File: src/rtl/cpu_pkg.sv
// Shared definitions for the cpu_ctrl sequencer: opcode encodings, instruction
// field layout, sequencer states and small decode helpers.
package cpu_pkg;

  localparam int unsigned INSTR_W = 32;
  localparam int unsigned OPC_W   = 4;
  localparam int unsigned REG_W   = 4;
  localparam int unsigned IMM_W   = 16;
  localparam int unsigned EXT_W   = 64;

  localparam int unsigned OPC_LSB = 28;
  localparam int unsigned RD_LSB  = 24;
  localparam int unsigned RS1_LSB = 20;
  localparam int unsigned RS2_LSB = 16;
  localparam int unsigned IMM_LSB = 0;

  localparam logic [OPC_W-1:0] ADD_OP = 4'd0;
  localparam logic [OPC_W-1:0] SUB_OP = 4'd1;
  localparam logic [OPC_W-1:0] MUL_OP = 4'd2;
  localparam logic [OPC_W-1:0] DIV_OP = 4'd3;
  localparam logic [OPC_W-1:0] AND_OP = 4'd4;
  localparam logic [OPC_W-1:0] OR_OP  = 4'd5;
  localparam logic [OPC_W-1:0] XOR_OP = 4'd6;
  localparam logic [OPC_W-1:0] LW_OP  = 4'd7;
  localparam logic [OPC_W-1:0] SW_OP  = 4'd8;
  localparam logic [OPC_W-1:0] LI_OP  = 4'd9;
  localparam logic [OPC_W-1:0] JMP_OP = 4'd10;
  localparam logic [OPC_W-1:0] BEQ_OP = 4'd11;
  localparam logic [OPC_W-1:0] BGT_OP = 4'd12;
  localparam logic [OPC_W-1:0] BLT_OP = 4'd13;

  typedef enum logic [2:0] {
    S_FETCH,
    S_DECODE,
    S_EXEC,
    S_MEM,
    S_WB,
    S_HALT
  } state_t;

  // Wide sign extension; callers truncate to their datapath width.
  function automatic logic [EXT_W-1:0] sext_imm(input logic [IMM_W-1:0] imm);
    return {{(EXT_W - IMM_W){imm[IMM_W-1]}}, imm};
  endfunction

  function automatic logic is_branch_op(input logic [OPC_W-1:0] op);
    return (op == JMP_OP) || (op == BEQ_OP) || (op == BGT_OP) || (op == BLT_OP);
  endfunction

  function automatic logic is_mem_op(input logic [OPC_W-1:0] op);
    return (op == LW_OP) || (op == SW_OP);
  endfunction

  function automatic logic is_rr_op(input logic [OPC_W-1:0] op);
    return op <= XOR_OP;
  endfunction

  function automatic logic is_illegal_op(input logic [OPC_W-1:0] op);
    return op > BLT_OP;
  endfunction

endpackage

File: src/rtl/branch_unit.sv
// Branch resolution: signed compare of the latched rs1/rs2 values under the
// current opcode; JMP is unconditionally taken.
module branch_unit
  import cpu_pkg::*;
#(
  parameter int unsigned DATAWIDTH = 32
) (
  input  logic [OPC_W-1:0]     opcode,
  input  logic [DATAWIDTH-1:0] rs1,
  input  logic [DATAWIDTH-1:0] rs2,
  output logic                 taken_c
);

  always_comb begin
    taken_c = 1'b0;
    case (opcode)
      JMP_OP:  taken_c = 1'b1;
      BEQ_OP:  taken_c = (rs1 == rs2);
      BGT_OP:  taken_c = ($signed(rs1) > $signed(rs2));
      BLT_OP:  taken_c = ($signed(rs1) < $signed(rs2));
      default: taken_c = 1'b0;
    endcase
  end

endmodule

File: src/rtl/cpu_ctrl.sv
// Multi-cycle control sequencer: fetch, decode, ALU issue, data-memory
// handshake, write-back and PC update. All outputs are registered.
module cpu_ctrl
  import cpu_pkg::*;
#(
  parameter int unsigned         DATAWIDTH = 32,
  parameter int unsigned         PC_WIDTH  = 16,
  parameter logic [PC_WIDTH-1:0] RESET_PC  = '0
) (
  input  logic                 clk,
  input  logic                 rst,
  output logic                 imem_req_o,
  output logic [PC_WIDTH-1:0]  imem_addr_o,
  input  logic                 imem_ack_i,
  input  logic [INSTR_W-1:0]   imem_data_i,
  output logic [REG_W-1:0]     rf_raddr1_o,
  output logic [REG_W-1:0]     rf_raddr2_o,
  input  logic [DATAWIDTH-1:0] rf_rdata1_i,
  input  logic [DATAWIDTH-1:0] rf_rdata2_i,
  output logic [DATAWIDTH-1:0] alu_a_o,
  output logic [DATAWIDTH-1:0] alu_b_o,
  output logic [OPC_W-1:0]     alu_opcode_o,
  input  logic [DATAWIDTH-1:0] alu_out_i,
  output logic                 dmem_req_o,
  output logic                 dmem_we_o,
  output logic [PC_WIDTH-1:0]  dmem_addr_o,
  output logic [DATAWIDTH-1:0] dmem_wdata_o,
  input  logic                 dmem_ack_i,
  input  logic [DATAWIDTH-1:0] dmem_rdata_i,
  output logic                 rf_we_o,
  output logic [REG_W-1:0]     rf_waddr_o,
  output logic [DATAWIDTH-1:0] rf_wdata_o,
  output logic                 illegal_o
);

  state_t               state;
  logic [PC_WIDTH-1:0]  pc;
  logic [OPC_W-1:0]     op;
  logic [REG_W-1:0]     rd;
  logic [IMM_W-1:0]     imm;
  logic [DATAWIDTH-1:0] rs1_val;
  logic [DATAWIDTH-1:0] rs2_val;

  logic                 taken_c;
  logic [DATAWIDTH-1:0] imm_ext_c;
  logic [PC_WIDTH-1:0]  pc_inc_c;
  logic [PC_WIDTH-1:0]  pc_br_c;

  assign imm_ext_c = DATAWIDTH'(sext_imm(imm));
  assign pc_inc_c  = pc + PC_WIDTH'(1);
  assign pc_br_c   = taken_c ? alu_out_i[PC_WIDTH-1:0] : pc_inc_c;

  branch_unit #(.DATAWIDTH(DATAWIDTH)) u_branch (
    .opcode  (op),
    .rs1     (rs1_val),
    .rs2     (rs2_val),
    .taken_c (taken_c)
  );

  always_ff @(posedge clk) begin
    if (rst) begin
      state        <= S_FETCH;
      pc           <= RESET_PC;
      op           <= '0;
      rd           <= '0;
      imm          <= '0;
      rs1_val      <= '0;
      rs2_val      <= '0;
      imem_req_o   <= 1'b0;
      imem_addr_o  <= '0;
      rf_raddr1_o  <= '0;
      rf_raddr2_o  <= '0;
      alu_a_o      <= '0;
      alu_b_o      <= '0;
      alu_opcode_o <= '0;
      dmem_req_o   <= 1'b0;
      dmem_we_o    <= 1'b0;
      dmem_addr_o  <= '0;
      dmem_wdata_o <= '0;
      rf_we_o      <= 1'b0;
      rf_waddr_o   <= '0;
      rf_wdata_o   <= '0;
      illegal_o    <= 1'b0;
    end else begin
      rf_we_o <= 1'b0;
      case (state)
        // Out of reset the request is raised here; afterwards it arrives pre-set.
        S_FETCH: begin
          if (!imem_req_o) begin
            imem_req_o  <= 1'b1;
            imem_addr_o <= pc;
          end else if (imem_ack_i) begin
            imem_req_o  <= 1'b0;
            op          <= imem_data_i[OPC_LSB +: OPC_W];
            rd          <= imem_data_i[RD_LSB +: REG_W];
            imm         <= imem_data_i[IMM_LSB +: IMM_W];
            rf_raddr1_o <= imem_data_i[RS1_LSB +: REG_W];
            rf_raddr2_o <= imem_data_i[RS2_LSB +: REG_W];
            state       <= S_DECODE;
          end
        end
        S_DECODE: begin
          rs1_val      <= rf_rdata1_i;
          rs2_val      <= rf_rdata2_i;
          alu_opcode_o <= op;
          if (is_rr_op(op)) begin
            alu_a_o <= rf_rdata1_i;
            alu_b_o <= rf_rdata2_i;
          end else if (op == LI_OP) begin
            alu_a_o <= '0;
            alu_b_o <= imm_ext_c;
          end else if (is_branch_op(op)) begin
            alu_a_o <= DATAWIDTH'(pc);
            alu_b_o <= imm_ext_c;
          end else begin
            alu_a_o <= rf_rdata1_i;
            alu_b_o <= imm_ext_c;
          end
          if (is_illegal_op(op)) begin
            illegal_o <= 1'b1;
            state     <= S_HALT;
          end else begin
            state <= S_EXEC;
          end
        end
        S_EXEC: begin
          if (is_branch_op(op)) begin
            pc          <= pc_br_c;
            imem_req_o  <= 1'b1;
            imem_addr_o <= pc_br_c;
            state       <= S_FETCH;
          end else if (is_mem_op(op)) begin
            dmem_req_o   <= 1'b1;
            dmem_we_o    <= (op == SW_OP);
            dmem_addr_o  <= alu_out_i[PC_WIDTH-1:0];
            dmem_wdata_o <= rs2_val;
            state        <= S_MEM;
          end else begin
            rf_we_o    <= (rd != '0);
            rf_waddr_o <= rd;
            rf_wdata_o <= alu_out_i;
            state      <= S_WB;
          end
        end
        S_MEM: begin
          if (dmem_ack_i) begin
            dmem_req_o <= 1'b0;
            if (dmem_we_o) begin
              pc          <= pc_inc_c;
              imem_req_o  <= 1'b1;
              imem_addr_o <= pc_inc_c;
              state       <= S_FETCH;
            end else begin
              rf_we_o    <= (rd != '0);
              rf_waddr_o <= rd;
              rf_wdata_o <= dmem_rdata_i;
              state      <= S_WB;
            end
          end
        end
        S_WB: begin
          pc          <= pc_inc_c;
          imem_req_o  <= 1'b1;
          imem_addr_o <= pc_inc_c;
          state       <= S_FETCH;
        end
        S_HALT: state <= S_HALT;
        default: state <= S_FETCH;
      endcase
    end
  end

endmodule

File: config.mk
export PLATFORM = ihp-sg13g2
export DESIGN_NAME = cpu_ctrl
export DESIGN_NICKNAME = d
export VERILOG_FILES = /design/src/rtl/cpu_pkg.sv /design/src/rtl/branch_unit.sv /design/src/rtl/cpu_ctrl.sv
export SDC_FILE = /design/constraint.sdc
export NUM_CORES = 1
export LEC_CHECK = 0
export BUFFER_PORTS_ARGS = -buffer_cell sg13g2_buf_2
export CELL_PAD_IN_SITES_DETAIL_PLACEMENT = 1
export CELL_PAD_IN_SITES_GLOBAL_PLACEMENT = 1
export CORE_UTILIZATION = 23
export DETAILED_ROUTE_END_ITERATION = 7
export GPL_TIMING_DRIVEN = 0
export PLACE_DENSITY_LB_ADDON = 0.1
export SLEW_MARGIN = 10
export SYNTH_ARGS = -nofsm -noshare
export SYNTH_HDL_FRONTEND = slang
export SYNTH_SLANG_ARGS = --single-unit
File: constraint.sdc
create_clock -name clk -period 4.9 [get_ports clk]
set_input_delay 0.245 -clock clk [delete_from_list [all_inputs] [get_ports clk]]
set_output_delay 0.245 -clock clk [all_outputs]
set_load 0.03 [all_outputs]
==> results of run 1 <==
## metrics by stage
step / setup slack [ps] / util / power, W / instances / instance area [um2]
floorplan: 3006 / - / 0.005355 / 2040 / 29670
global placement: 2372 / 0.2755 / 0.006245 / 2384 / 32800
detailed placement: 2164 / 0.2830 / 0.006370 / 2508 / 33700
CTS: 2150 / 0.3017 / 0.008654 / 2557 / 35920
global route: 1910 / 0.3017 / 0.008995 / 2557 / 35920
finish: 2155 / 0.3017 / 0.008564 / 2557 / 35920
## area by class of cell
| cell class | count | area (um2) |
|---|---|---|
| plain buffers | 158 | 1406 |
| clock buffers | 49 | 2223 |
| fillers | 8729 | 83130 |
| inverters | 25 | 136.1 |
| multi-input cells | 1281 | 11930 |
| flip-flops and latches | 288 | 14110 |
| tie cells | 288 | 2090 |
| repair buffers | 468 | 4021 |
## state kept, by name, summed over array words and instances, names as in the netlist, 16 cells and up
name          flops
imm              16
alu_b_o          32
pc               16
imem_addr_o      16
rs1_val          32
dmem_wdata_o     32
rf_wdata_o       32
alu_a_o          32
dmem_addr_o      16
rs2_val          32
## report_power, final
| group | internal, W | switching [W] |
|---|---|---|
| Combinational | 0.000758 | 0.00143 |
| Sequential | 0.00387 | 0.000239 |
| Clock | 0.00146 | 0.000805 |
## worst paths after layout
check / start / to / slack, ps
min reg2reg: alu_a_o[22]$_SDFFE_PP0P_ / alu_a_o[22]$_SDFFE_PP0P_ / 290
max: op[1]$_SDFFE_PP0P_ / pc[7]$_SDFFE_PP0P_ / 2150
min: imem_data_i[27] / rd[3]$_SDFFE_PP0P_ / 130
max reg2reg: op[1]$_SDFFE_PP0P_ / pc[7]$_SDFFE_PP0P_ / 2150
## metal layers
metal,track usage,vias to the layer above
Metal1,-,7498
Metal2,0.2079,6668
Metal3,0.1540,105
Metal4,0,0
Metal5,0,-
## cells in the final DEF, fill, tap and decap left out, drive strengths merged, types with 8 or more instances in the layout
| cell | instances |
|---|---|
| buf | 675 |
| nand2 | 376 |
| dfrbpq | 288 |
| tiehi | 288 |
| a21oi | 254 |
| nor2 | 143 |
| o21ai | 89 |
| nor3 | 67 |
| mux2 | 63 |
| nand3 | 44 |
| nor2b | 35 |
| xnor2 | 33 |
| a22oi | 32 |
| nand2b | 29 |
| a21o | 28 |
| inv | 25 |
| a221oi | 20 |
| and2 | 16 |
| nand4 | 10 |
| xor2 | 9 |
| nor4 | 9 |
| nand3b | 8 |
## tightest hold or removal path: stages
cell and delay [ps]:
buf_2 60, nand2_1 30, a21oi_1 50
## logic make-up (layout without fill, tap and decap cells)
group,Yosys count,count (layout),share of synthesized area
compound gates,423,423,0.1490
simple gates,753,753,0.2199
buf+inv,183,700,0.05590
xor+xnor,42,42,0.02210
other cells,1,288,0.0002630
flops,288,288,0.5114
mux,63,63,0.04143
==> reports/metrics.yaml, run 1 <==
cts_max_level: 3
nNetsFinal: 2719
cts_root_buf: "buf_16"
portBuffers: 344
postCtsSetupRepairBufs: 0
cp_max_fo: 8
hold_path.class: "input pin to flip-flop"
hpwl_um: 84620
cp_cell_sequence: "buf_1, buf_1, xor2_1, nand2_1, o21ai_1, nand2_1, and2_1, buf_1, nor2_1, buf_8, buf_1, buf_4, buf_1, nand3_1, nand2_1"
hold_path_depth: 3
drt-initial-drc-count: 642
setup_tns_ps: 0
dieWidth_um: 381.4
routed_wl_um: 101300
timing.critical_path.slowest_stage_cell: "buf_1"
synth_area_mm2: 0.02759
leakagePower_nw: 5154
core_area_mm2: 0.1190
routed-wl-metal4_um: 819
first_pass_iters: 4
grt_max_degree: 9
ctsResizeCount: 0
ys_types: 43
max_freq_ghz: 0.3643
setup.worst_path.start_class: "flip-flop"
drive_gt1_frac: 0.1686
top_layer: "Metal4"
grt_pass1_vias: 15998
ant_nets: 0
critPathKind: "flip-flop to flip-flop"
cap_violations: 0
path_depth: 15
synthCells: 1753
clkTransAtPathRegs_ps: 30
power_density_mw_per_mm2: 238.4
ys_top_cells_by_count: "nand2_1 (375), dfrbpq_1 (288), a21oi_1 (253)"
dieArea_mm2: 0.1454
cp_common_cell: "buf_1"
cp.arrival_ps: 2900
clk_latency_ps: 290
cts_tree: "built"
status: "completed"
reg2reg_depth: 15
seq_area_frac_synth: 0.5114
slowest_delay_ps: 240
setup_viol: 0
drv_fanout: 0
placementRows: 91
die_h_um: 381.4
rsz0062_at_grt: "false"
max-vdd-ir-drop_mv: 2.869
fin_crit_sh: 0.5602
n_antenna_cell: 0
wl_metal2_um: 52470
hold_buffers: 0
overflow: 0
grt_pass1_wl_um: 140400
start_util: 0.2318
hold_viol_final: 0
synthTopCellsByArea: "dfrbpq_1 (51%), nand2_1 (9.9%), a21oi_1 (8.3%), mux2_1 (4.1%), nor2_1 (3.7%)"
synth-warning-count: 1
avgRoutedWirePerCell_um: 39.63
gp_congestion: 0.5321
min_period_ps: 2745
synth_top_area_cell: "dfrbpq_1"
route.metal3.wl_um: 48040
synth.top_cell.area_share: 0.5114
cts-buffers-inserted: 45
max_slew_margin: 0.5719
slew_viol_final: 0
synth_flop_cell: "dfrbpq_1"
cts_buffer_depth: 3
setup.worst_path.end_class: "flip-flop"
finClkSkew_ps: 11.35
crit_required_ps: 5060
syn_to_final_growth_pct: 30.18
tap_cells: 0
critPathBufInv: 7
io_pins: 345
antenna_found_initial: 0
ys_ff_latch: 288
whs_ps: 131.0
via_per_inst: 5.581
crit_family: "buffers and inverters"
yosysMostFrequentCell: "nand2_1"
cts_sinks: 288
worst_slew_pin_slew_ps: 1074
drc: 0
dr_total_vias: 14271
syn_area_per_cell_um2: 15.74
track_usage: 0.08943
Power figures use the tool's default switching activity.
==> inputs of run 2 (changes only) <==
- ABC_AREA: unset -> 1
- clock period: 4.9 -> 2.7 ns (I/O delays scaled with it)
==> reports/metrics.yaml, run 2 <==
cts_max_level: 3
ys_ff_latch: 288
leakagePower_nw: 4630
rsz0062_at_grt: "false"
start_util: 0.2339
drt-initial-drc-count: 537
final_common_cell: "buf_2"
yosysMostFrequentCell: "a21oi_1"
drive_gt1_frac: 0.1758
status: "completed"
fin_cells: 2508
core_area_mm2: 0.1096
hpwl_um: 78560
slew_viol_final: 0
die_h_um: 368.8
max_slew_margin: 0.7470
setup.worst_path.end_class: "flip-flop"
post_dp_cell_area_mm2: 0.03163
dr_total_vias: 13751
track_usage: 0.08887
synthTopCellsByArea: "dfrbpq_1 (55%), a21oi_1 (12%), o21ai_1 (8.7%), nand2_1 (5.4%), inv_1 (3.5%)"
syn_to_final_growth_pct: 35.52
place_inst: 2405
cts_buffer_depth: 3
nNetsFinal: 2670
ys_top_cells_by_count: "a21oi_1 (345), dfrbpq_1 (288), o21ai_1 (247)"
placementRows: 87
finClkSkew_ps: 7.382
rrSetupSlack_ps: 260
clkTransAtPathRegs_ps: 30
hold_path.class: "input pin to flip-flop"
final_cell_mix: "buf_2 (353), a21oi_1 (345), dfrbpq_1 (288), tiehi (288), o21ai_1 (247)"
fin_crit_sh: 0.9037
min_period_ps: 2440
timing.critical_path.slowest_stage_cell: "nand3_1"
ant_nets: 0
dieArea_mm2: 0.1360
cap_violations: 0
hold_viol_final: 0
drv_fanout: 0
setup_viol: 0
setup_tns_ps: 0
stdcell_area_mm2: 0.03473
io_pins: 345
synth_flop_cell: "dfrbpq_1"
crit_family: "simple AND/OR/NAND/NOR gates"
antenna_found_initial: 0
synth-warning-count: 1
seq_area_frac_synth: 0.5505
max-vdd-ir-drop_mv: 10.15
grt_pass1_wl_um: 131700
cp_common_cell: "nand3_1"
dieWidth_um: 368.8
cp_max_fo: 8
cts_sinks: 288
tap_cells: 0
overflow: 0
fillers: 8093
synth_area_mm2: 0.02563
n_antenna_cell: 0
power_density_mw_per_mm2: 480.2
clk_latency_ps: 280
avgRoutedWirePerCell_um: 37.66
via_per_inst: 5.483
ctsResizeCount: 0
cts_root_buf: "buf_16"
whs_ps: 51.06
path_depth: 16
grt_max_degree: 9
grt_pass1_vias: 15254
syn_area_per_cell_um2: 15.40
max_freq_ghz: 0.4098
portBuffers: 343
synth_top_area_cell: "dfrbpq_1"
slowest_delay_ps: 290
crit_required_ps: 2860
cts-buffers-inserted: 45
drc: 0
ys_types: 31
critPathKind: "flip-flop to flip-flop"
synthCells: 1664
gp_congestion: 0.5382
routed_wl_um: 94460
cts_tree: "built"
worst_slew_pin_slew_ps: 634.3
cp_cell_sequence: "inv_1, nor2_1, nor4_1, nand3_1, nor2_1, nand4_1, buf_4, a21o_1, buf_1, nand3_1, buf_4, buf_8, buf_1, nand2_2, nand3_1, a21oi_1"
cp.arrival_ps: 2600
hold_path_depth: 3
setup.worst_path.start_class: "flip-flop"
synth.top_cell.area_share: 0.5505
critPathBufInv: 6
reg2reg_depth: 16
first_pass_iters: 4
## run 2: cell types whose count changed in the layout (fill, tap and decap cells not counted), moves of 47 or more
cell,before,now
nor2_1,141,83
o21ai_1,89,247
inv_1,25,163
dlygate4sd3_1,0,53
a21oi_1,253,345
nand2_1,375,192
mux2_1,63,0
nor3_1,67,20
## run 2: final cells by class
| class | count | area, um2 | share of cell area |
|---|---|---|---|
| multi-input cells | 1088 | 9662 | 0.2782 |
| tie cells | 288 | 2090 | 0.06018 |
| flip-flops and latches | 288 | 14110 | 0.4062 |
| inverters | 167 | 916.3 | 0.02638 |
| plain buffers | 120 | 934.4 | 0.02690 |
| repair buffers | 508 | 4797 | 0.1381 |
| clock buffers | 49 | 2223 | 0.06400 |
## run 2: kinds of logic (layout without fill, tap and decap cells)
group,after synthesis,in the layout,share of synthesized area
compound gates,611,611,0.2196
xor+xnor,15,15,0.008496
other cells,1,288,0.0002832
flops,288,288,0.5505
buf+inv,287,844,0.07221
simple gates,462,462,0.1489
## run 2: worst min-delay path: cells and delay by family
family	cells	cell delay, ps
buffers and inverters	2	110
AO/OA/AOI/OAI	1	60
## run 2: report_power, final
part / total [W] / internal [W] / switching, W
sequential: 0.00772 / 0.00728 / 0.000441
clock: 0.00409 / 0.00264 / 0.00145
combinational: 0.00487 / 0.00155 / 0.00332
total: 0.0167 / 0.0115 / 0.00521
## run 2: per-layer routing
layer,global-route usage,wire [um]
Metal2,0.2085,48990
Metal5,0,0
Metal4,0,768
Metal3,0.1518,44710
## run 2: path summary, 6_finish.rpt
check | startpoint | end
worst min-delay path | rf_rdata1_i[7] | rs1_val[7]$_SDFFE_PP0P_
worst min register to register | dmem_wdata_o[18]$_SDFFE_PP0P_ | dmem_wdata_o[18]$_SDFFE_PP0P_
worst max-delay path | rs2_val[26]$_SDFFE_PP0P_ | imem_addr_o[11]$_SDFFE_PP0P_
worst max register to register | rs2_val[26]$_SDFFE_PP0P_ | imem_addr_o[11]$_SDFFE_PP0P_
## run 2: repair_timing
action,CTS,global route
setup buffers,0,1
endpoints found under the hold margin,58,0
endpoints found under the setup margin,0,13
hold buffers,53,0
## run 2: metrics by stage
step	util	worst slack, ps	total power (W)
after floorplan	-	1053	0.01048
after global placement	0.2814	365.7	0.01236
after detailed placement	0.2887	92.21	0.01267
after CTS	0.3169	96.55	0.01683
after global routing	0.3170	26.42	0.01755
final	0.3170	260.0	0.01668
==> inputs of run 3 (changes only) <==
- BUFFER_PORTS_ARGS: -buffer_cell sg13g2_buf_2 -> -buffer_cell sg13g2_buf_4
- CTS_CLUSTER_DIAMETER: unset -> 150
==> reports/metrics.yaml, run 3 (synthesis gave the netlist of run 2 again) <==
setup.worst_path.end_class: "flip-flop"
fin_crit_sh: 0.9061
min_period_ps: 2446
cts_max_level: 3
syn_to_final_growth_pct: 43.12
dr_total_vias: 13832
power.total_w: 0.01699
hpwl_um: 79080
avgRoutedWirePerCell_um: 37.82
timing.critical_path.slowest_stage_cell: "nand3_1"
cp.arrival_ps: 2600
grt_max_degree: 9
final_cell_mix: "buf_4 (348), a21oi_1 (345), dfrbpq_1 (288), tiehi (288), o21ai_1 (247)"
fillers: 7949
core_area_mm2: 0.1096
clkTransAtPathRegs_ps: 30
placementRows: 87
max-vdd-ir-drop_mv: 4.201
rsz0062_at_grt: "false"
slowest_delay_ps: 310
ant_nets: 0
setup_viol: 0
drc: 0
drt-initial-drc-count: 512
power_density_mw_per_mm2: 463.3
final_common_cell: "buf_4"
final_util: 0.3348
status: "completed"
crit_required_ps: 2860
setup.worst_path.start_class: "flip-flop"
hold_path.class: "input pin to flip-flop"
grt_pass1_wl_um: 133200
ctsResizeCount: 0
tap_cells: 0
via_per_inst: 5.504
cts-buffers-inserted: 45
io_pins: 345
cts_tree: "built"
routed_wl_um: 95050
clk_latency_ps: 280
cts_buffer_depth: 3
fin_cells: 2513
first_pass_iters: 4
nNetsFinal: 2675
cts_sinks: 288
grt_pass1_vias: 15378
max_slew_margin: 0.7886
dieWidth_um: 368.8
setup_tns_ps: 0
critPathKind: "flip-flop to flip-flop"
hold_viol_final: 0
worst_slew_pin_slew_ps: 530.1
leakagePower_nw: 4565
die_h_um: 368.8
max_freq_ghz: 0.4088
gp_congestion: 0.5368
n_antenna_cell: 0
portBuffers: 343
place_inst: 2405
overflow: 0
cts_root_buf: "buf_16"
track_usage: 0.08996
cp_common_cell: "nand3_1"
cp_cell_sequence: "inv_1, nor2_1, nor4_1, nand3_1, nor2_1, nand4_1, buf_4, a21o_1, buf_1, nand3_1, buf_4, buf_8, buf_1, nand2_2, nand3_1, a21oi_1"
drive_gt1_frac: 0.1755
start_util: 0.2339
antenna_found_initial: 0
cap_violations: 0
dieArea_mm2: 0.1360
slew_viol_final: 0
cp_max_fo: 8
finClkSkew_ps: 7.901
drv_fanout: 0
==> run 3: cell count changes in the layout (fill, tap and decap cells not counted), sizes merged <==
cell	previous run	this run
dlygate4sd3	53	58
==> run 3: final timing paths <==
check	cells past startpoint	start	to	slack (ps)
worst max-delay path	16	rs2_val[26]$_SDFFE_PP0P_	imem_addr_o[7]$_SDFFE_PP0P_	250
worst min-delay path	3	imem_data_i[0]	imm[0]$_SDFFE_PP0P_	50
worst max register to register	16	rs2_val[26]$_SDFFE_PP0P_	imem_addr_o[7]$_SDFFE_PP0P_	250
worst min register to register	2	illegal_o$_SDFFE_PP0P_	illegal_o$_SDFFE_PP0P_	300
==> run 3: per-layer routing <==
layer | wire length, um | track usage | vias up | part of all wire
Metal1 | - | - | 7258 | -
Metal2 | 49850 | 0.2113 | 6468 | 0.52
Metal5 | 0 | 0 | - | 0
Metal3 | 44520 | 0.1534 | 106 | 0.47
Metal4 | 685 | 0 | 0 | 0.0072
==> run 3: stage by stage <==
step | instance area, um2 | setup slack [ps] | hold slack [ps]
global placement | 32690 | 346.1 | 281.1
floorplan | 27710 | 1053 | 234.5
finish | 36680 | 253.6 | 46.47
CTS | 36630 | 74.22 | 0.01371
detailed placement | 33500 | 95.71 | 290.9
global route | 36680 | 41.22 | 3.074
==> run 3: repair_timing <==
item | CTS | global route
hold buffers | 56 | 2
endpoints found under the setup margin | 0 | 16
setup buffers | 0 | 1
hold endpoints to repair | 60 | 2
==> run 3: worst max-delay path: cells and delay by family (launching register included) <==
kind	cells	cell delay, ps
simple gates	8	1160
buf+inv	6	780
flops	1	180
compound gates	2	190
==> run 3: layout make-up <==
cell class | count | area (um2) | share of cell area
timing repair buffer | 513 | 6746 | 0.1839
tie | 288 | 2090 | 0.05698
multi-input combinational | 1088 | 9662 | 0.2634
clock buffer | 49 | 2223 | 0.06060
buffer | 120 | 934.4 | 0.02547
sequential | 288 | 14110 | 0.3846
inverter | 167 | 916.3 | 0.02498
==> run 3: where the power goes <==
group          internal [W]  switching [W]  total (W)
clock               0.00264        0.00144    0.00409
combinational       0.00183        0.00333    0.00517
sequential          0.00728       0.000463    0.00774
